===== src/rtl/dump_ctrl.sv =====
// dump_ctrl: capture sequencer for analog probe channels sharing one dump sink.
// After a trigger it waits a programmable delay, then samples every (decim+1)
// cycles, granting one requesting channel per sampling edge in round-robin
// order, until n_samp grants have been made (n_samp=0 runs until abort).
// Optional feature macro: DUMP_CTRL_STAMP_EN builds the RUN-relative timestamp
// counter; without it stamp is tied to zero. The port list is the same either way.
//
// Sink handshake: dump_en is a one-cycle push with no back-pressure. While
// dump_en=1, ch_grant (one-hot) and ch_sel (binary) name the channel being
// dumped; the sink must accept in that cycle. There is no ready signal.
module dump_ctrl #(
   parameter int N_CH    = 4,
   parameter int DECIM_W = 16,
   parameter int CNT_W   = 32,
   localparam int SEL_W  = (N_CH > 1) ? $clog2(N_CH) : 1
) (
   input  logic               clk,
   input  logic               rst,
   input  logic               trig,
   input  logic               abort,
   input  logic [CNT_W-1:0]   delay,
   input  logic [DECIM_W-1:0] decim,
   input  logic [CNT_W-1:0]   n_samp,
   input  logic [N_CH-1:0]    ch_req,
   output logic               dump_en,
   output logic [N_CH-1:0]    ch_grant,
   output logic [SEL_W-1:0]   ch_sel,
   output logic [CNT_W-1:0]   sample_idx,
   output logic               busy,
   output logic               done,
   output logic [CNT_W-1:0]   stamp
);

   typedef enum logic [1:0] {
      S_IDLE  = 2'd0,
      S_DELAY = 2'd1,
      S_RUN   = 2'd2,
      S_DONE  = 2'd3
   } state_t;

   state_t             state_q, state_d;
   logic [CNT_W-1:0]   dly_q, dly_d;
   logic [DECIM_W-1:0] dcnt_q, dcnt_d;
   logic [DECIM_W-1:0] decim_q, decim_d;
   logic [CNT_W-1:0]   nsamp_q, nsamp_d;
   logic [CNT_W-1:0]   idx_q, idx_d;
   logic [SEL_W-1:0]   ptr_q, ptr_d;
   logic               dump_en_q, dump_en_d;
   logic [N_CH-1:0]    grant_q, grant_d;
   logic [SEL_W-1:0]   sel_q, sel_d;
   logic               busy_q, busy_d;
   logic               done_q, done_d;

   logic [N_CH-1:0]    req_hi;
   logic               win_vld;
   logic [SEL_W-1:0]   win_sel;
   logic [N_CH-1:0]    win_grant;
   logic [SEL_W-1:0]   ptr_nxt;
   logic [CNT_W-1:0]   idx_inc;

   // Round-robin pick: lowest requester at or above the pointer, else lowest overall.
   always_comb begin
      req_hi    = '0;
      win_vld   = 1'b0;
      win_sel   = '0;
      win_grant = '0;
      for (int k = 0; k < N_CH; k++) begin
         req_hi[k] = ch_req[k] && (SEL_W'(k) >= ptr_q);
      end
      for (int k = N_CH - 1; k >= 0; k--) begin
         if (ch_req[k]) begin
            win_vld = 1'b1;
            win_sel = SEL_W'(k);
         end
      end
      for (int k = N_CH - 1; k >= 0; k--) begin
         if (req_hi[k]) begin
            win_sel = SEL_W'(k);
         end
      end
      for (int k = 0; k < N_CH; k++) begin
         win_grant[k] = (win_sel == SEL_W'(k));
      end
      ptr_nxt = (win_sel == SEL_W'(N_CH - 1)) ? '0 : win_sel + SEL_W'(1);
      idx_inc = idx_q + CNT_W'(1);
   end

   // Next-state and registered-output logic for the capture sequencer.
   always_comb begin
      state_d   = state_q;
      dly_d     = dly_q;
      dcnt_d    = dcnt_q;
      decim_d   = decim_q;
      nsamp_d   = nsamp_q;
      idx_d     = idx_q;
      ptr_d     = ptr_q;
      dump_en_d = 1'b0;
      grant_d   = '0;
      sel_d     = sel_q;
      done_d    = 1'b0;
      case (state_q)
         S_IDLE: begin
            if (trig) begin
               decim_d = decim;
               nsamp_d = n_samp;
               idx_d   = '0;
               ptr_d   = '0;
               dcnt_d  = '0;
               if (delay == '0) begin
                  state_d = S_RUN;
               end else begin
                  state_d = S_DELAY;
                  dly_d   = delay - CNT_W'(1);
               end
            end
         end
         S_DELAY: begin
            if (abort) begin
               state_d = S_IDLE;
            end else if (dly_q == '0) begin
               state_d = S_RUN;
               dcnt_d  = '0;
            end else begin
               dly_d = dly_q - CNT_W'(1);
            end
         end
         S_RUN: begin
            if (abort) begin
               state_d = S_IDLE;
            end else begin
               dcnt_d = (dcnt_q == '0) ? decim_q : dcnt_q - DECIM_W'(1);
               if ((dcnt_q == '0) && win_vld) begin
                  dump_en_d = 1'b1;
                  grant_d   = win_grant;
                  sel_d     = win_sel;
                  ptr_d     = ptr_nxt;
                  idx_d     = idx_inc;
                  if ((nsamp_q != '0) && (idx_inc == nsamp_q)) begin
                     state_d = S_DONE;
                     done_d  = 1'b1;
                  end
               end
            end
         end
         S_DONE: begin
            state_d = S_IDLE;
         end
         default: begin
            state_d = S_IDLE;
         end
      endcase
      busy_d = (state_d == S_DELAY) || (state_d == S_RUN);
   end

   // State and output registers; reset overrides trig and abort.
   always_ff @(posedge clk) begin
      if (!rst) begin
         state_q   <= S_IDLE;
         dly_q     <= '0;
         dcnt_q    <= '0;
         decim_q   <= '0;
         nsamp_q   <= '0;
         idx_q     <= '0;
         ptr_q     <= '0;
         dump_en_q <= 1'b0;
         grant_q   <= '0;
         sel_q     <= '0;
         busy_q    <= 1'b0;
         done_q    <= 1'b0;
      end else begin
         state_q   <= state_d;
         dly_q     <= dly_d;
         dcnt_q    <= dcnt_d;
         decim_q   <= decim_d;
         nsamp_q   <= nsamp_d;
         idx_q     <= idx_d;
         ptr_q     <= ptr_d;
         dump_en_q <= dump_en_d;
         grant_q   <= grant_d;
         sel_q     <= sel_d;
         busy_q    <= busy_d;
         done_q    <= done_d;
      end
   end

`ifdef DUMP_CTRL_STAMP_EN
   logic [CNT_W-1:0] stamp_q, stamp_d;

   // Timestamp: zero on RUN entry, count every RUN edge, hold elsewhere.
   always_comb begin
      stamp_d = stamp_q;
      if ((state_q != S_RUN) && (state_d == S_RUN)) begin
         stamp_d = '0;
      end else if (state_q == S_RUN) begin
         stamp_d = stamp_q + CNT_W'(1);
      end
   end

   // Timestamp register.
   always_ff @(posedge clk) begin
      if (!rst) begin
         stamp_q <= '0;
      end else begin
         stamp_q <= stamp_d;
      end
   end

   assign stamp = stamp_q;
`else
   assign stamp = '0;
`endif

   assign dump_en    = dump_en_q;
   assign ch_grant   = grant_q;
   assign ch_sel     = sel_q;
   assign sample_idx = idx_q;
   assign busy       = busy_q;
   assign done       = done_q;

endmodule

===== config.mk =====
export PLATFORM = ihp-sg13g2
export DESIGN_NAME = dump_ctrl
export DESIGN_NICKNAME = d
export VERILOG_FILES = /design/src/rtl/dump_ctrl.sv
export SDC_FILE = /design/constraint.sdc
export NUM_CORES = 1
export LEC_CHECK = 0
export BUFFER_PORTS_ARGS = -buffer_cell sg13g2_buf_4
export CORE_ASPECT_RATIO = 0.75
export CORE_MARGIN = 25
export CORE_UTILIZATION = 59
export DETAILED_ROUTE_END_ITERATION = 8
export GPL_TIMING_DRIVEN = 0
export HOLD_SLACK_MARGIN = 0.03
export MAX_ROUTING_LAYER = Metal4
export PLACE_DENSITY = 0.86
export SETUP_SLACK_MARGIN = 0.05
export SLEW_MARGIN = 25
export SYNTH_ARGS = -nofsm -noshare
export SYNTH_HDL_FRONTEND = slang
export SYNTH_SLANG_ARGS = --single-unit

===== constraint.sdc =====
create_clock -name clk -period 2.3 [get_ports clk]
set_input_delay 0.115 -clock clk [delete_from_list [all_inputs] [get_ports clk]]
set_output_delay 0.115 -clock clk [all_outputs]
set_load 0.1 [all_outputs]

==> impl_metrics.csv <==
group,metric,value,unit
worst_setup_path,reg2reg_depth,14,
yosys,synth_cells,1296,
clocking,htreeDepth,5,
min_path,hold_path.class,"primary input to register",
placement,dpl.hpwl,39200,um
sta,drv_fanout,1,
worst_setup_path,critPathMaxStageDelay,0.22,ns
clocking,path_clk_slew,0.03,ns
placement,place_congestion,0.698,
yosys,postSynthAreaPerCell,13.7,sq um
worst_setup_path,cp-end-kind,"register",
worst_setup_path,crit_type,"register to register",
job,max_cap_violations,0,
clocking,cts_tree,"done",
power,cellLeakagePower,512,nW
final_layout,area_growth_syn_to_layout,37.5,%
sta,relSlewSlack,0.855,
worst_setup_path,critPathMaxFanout,8,
routing,vias_per_cell,6.43,
clocking,ctsLongestPathBuffers,3,
floorplanning,die_area,50000,sq um
global_routing,grt_max_degree,17,
yosys,syn_area,17700,sq um
floorplanning,core_area,29400,sq um
placement,dp_cells,1665,
sta,fin_skew,0.0145,ns
worst_setup_path,cp_data_arrival_time,2.45,ns
sta,period_needed,2.19,ns
floorplanning,num_rows,39,
sta,setup_viol,0,
global_routing,antenna_found_initial,0,
final_layout,finalInstanceArea,24300,sq um
routing,wl,54700,um
sta,drv_slew,0,
sta,holdWs,0.0404,ns
yosys,ys_types,34,
sta,hold_viol_final,0,
clocking,insertion_delay,0.38,ns
worst_setup_path,cp_slowest_cell,"dfrbpq_2",
clocking,cts_buffers,49,
placement,portBuffers,124,
final_layout,fin_cells,1824,
floorplanning,start_util,0.603,
sta,fin_crit_sh,0.954,
run_status,violations,"max-fanout violations",
routing,firstDrtPassIters,5,
floorplanning,io_pins,161,
yosys,synth_seq_cells,141,
sta,finalSetupTns,0,ns
yosys,ys_warn_count,1,
final_layout,antenna_cells,0,
floorplanning,die_y,200,um
sta,worstMarginPinSlew,0.364,ns
routing,wire_per_inst,30.0,um
routing,vias,11700,
global_routing,grt_overflow,0,
min_path,worstHoldPathCells,4,
yosys,yosysSeqAreaShare,0.390,
worst_setup_path,worstPathRequired,2.56,ns
floorplanning,tap_cells,0,
sta,max_freq,456,MHz
routing,antenna_left,0,
global_routing,grt_use_total,0.195,
floorplanning,die_x,250,um
power,ir_drop,8.32,mV
global_routing,grt_pass1_wl,80800,um
worst_setup_path,crit_chain,"buf_8 > buf_2 > nand3_1 > buf_1 > or4_1 > buf_2 > or4_1 > buf_1 > nor3_1 > a21oi_1 > o21ai_1 > nand4_1 > buf_4 > and2_1",
clocking,cts-root-buf,"buf_8",
worst_setup_path,cp-start-kind,"register",
clocking,clock_sinks,141,
global_routing,grt_pass1_vias,11100,
routing,drc,0,
final_layout,layout-drive-gt1-share,0.141,
run_status,status,"complete, but fails checks",
placement,place_area,21300,sq um
final_layout,fin_nets,1901,
power,power_density,305,nW/um^2
routing,drtIter0Drc,1126,
layout by cell type (no fill, tap or decap), types with 18 or more instances in the layout:
cell type        n
nand3_1         25
dlygate4sd3_1   65
tiehi          141
buf_8           36
dfrbpq_1       140
buf_1          200
nand2b_1        21
nand2_1        107
nor2_1          98
nand4_1         31
a21o_1          20
xnor2_1         19
buf_4          134
tielo           32
o21ai_1        168
a21oi_1        178
nor3_1          40
and2_1          39
nor4_1          29
buf_2           54
or2_1           20
inv_1           55
mux2_1          32
nor2b_1         18
final timing paths:
path	slack (ns)	start	end
setup reg to reg	0.11	sample_idx[0]	busy
hold / removal	0.04	delay[6]	dly_q[6]
setup / recovery	0.11	sample_idx[0]	busy
hold reg to reg	0.30	dly_q[12]	dly_q[12]
critical path: cells and delay by family, from the launching register on:
| family | cells | cell delay (ns) |
|---|---|---|
| buffers and inverters | 6 | 0.70 |
| and+or+nand+nor | 6 | 0.90 |
| DFF | 1 | 0.22 |
| AOI/OAI and AO/OA | 2 | 0.26 |
synthesized netlist by cell type:
cell type / instances / area [sq um]
buf_1: 126 / 914
tiehi: 1 / 7.26
or2_1: 20 / 181
nand3_1: 25 / 227
o21ai_1: 168 / 1520
nand2_1: 108 / 784
buf_4: 4 / 58.1
nor4_1: 37 / 403
a221oi_1: 4 / 58.1
nor4_2: 5 / 109
nor2b_1: 18 / 163
and3_1: 9 / 114
a21o_1: 20 / 254
nand3b_1: 17 / 216
and2_1: 39 / 354
inv_1: 42 / 229
or3_1: 6 / 76.2
nor3_1: 41 / 372
nand2b_1: 21 / 191
dfrbpq_1: 141 / 6910
buf_2: 28 / 254
or4_1: 14 / 203
a21oi_2: 1 / 14.5
nand4_1: 31 / 337
and4_1: 7 / 102
xnor2_1: 19 / 276
mux2_1: 32 / 581
tielo: 1 / 7.26
a21oi_1: 178 / 1610
buf_8: 3 / 70.8
a22oi_1: 17 / 184
xor2_1: 14 / 203
nand2_2: 1 / 10.9
nor2_1: 98 / 711
what timing repair did:
item	in CTS	in global routing
hold buffers	65	0
pin swaps	6	14
setup buffers	9	23
hold endpoints to repair	65	0
endpoints found under the setup margin	52	57
gates resized for setup	11	29
cells by family (layout without fill, tap and decap cells):
| group | after synthesis | after routing | synth area share |
|---|---|---|---|
| simple gates | 497 | 497 | 0.257 |
| compound gates | 388 | 388 | 0.206 |
| buf+inv | 203 | 560 | 0.0862 |
| flops | 141 | 141 | 0.390 |
| xor+xnor | 33 | 33 | 0.0270 |
| mux | 32 | 32 | 0.0328 |
| other cells | 2 | 173 | 0.000820 |
routing by layer:
metal,wire [um],vias up,GRT usage
Metal3,24400,903,0.227
Metal1,-,5482,-
Metal5,0,-,-
Metal4,5350,0,0.00897
Metal2,25000,5342,0.340
registers in the layout, indices dropped and copies added (netlist names):
| name | cells |
|---|---|
| sample_idx | 32 |
| ptr_q | 2 |
| ch_sel | 2 |
| nsamp_q | 32 |
| dcnt_q | 16 |
| decim_q | 16 |
| state_q | 2 |
| busy | 1 |
| done | 1 |
| dly_q | 32 |
| dump_en | 1 |
| ch_grant | 4 |
layout make-up:
class | count | area (sq um)
clock buffer | 49 | 1500
timing repair buffer | 295 | 3710
multi-input combinational | 950 | 9360
clock inverter | 13 | 70.8
inverter | 42 | 229
buffer | 161 | 1310
sequential | 141 | 6910
tie | 173 | 1260
fill | 1113 | 5020
where the power goes:
| group | total [W] | switching, W | internal (W) |
|---|---|---|---|
| Clock | 0.00303 | 0.000950 | 0.00208 |
| Sequential | 0.00349 | 0.0000535 | 0.00343 |
| Combinational | 0.000907 | 0.000551 | 0.000355 |
| Total | 0.00742 | 0.00155 | 0.00587 |
through the flow:
| stage | util | total power, W | worst slack (ns) |
|---|---|---|---|
| 2_1_floorplan | - | 0.00401 | 0.154 |
| 3_3_place_gp | 0.707 | 0.00422 | -0.0245 |
| 3_5_place_dp | 0.725 | 0.00428 | -0.352 |
| 4_1_cts | 0.820 | 0.00734 | 0.0612 |
| 5_1_grt | 0.829 | 0.00760 | -0.00108 |
| 6_report | 0.829 | 0.00742 | 0.105 |
Power figures use the tool's default switching activity.
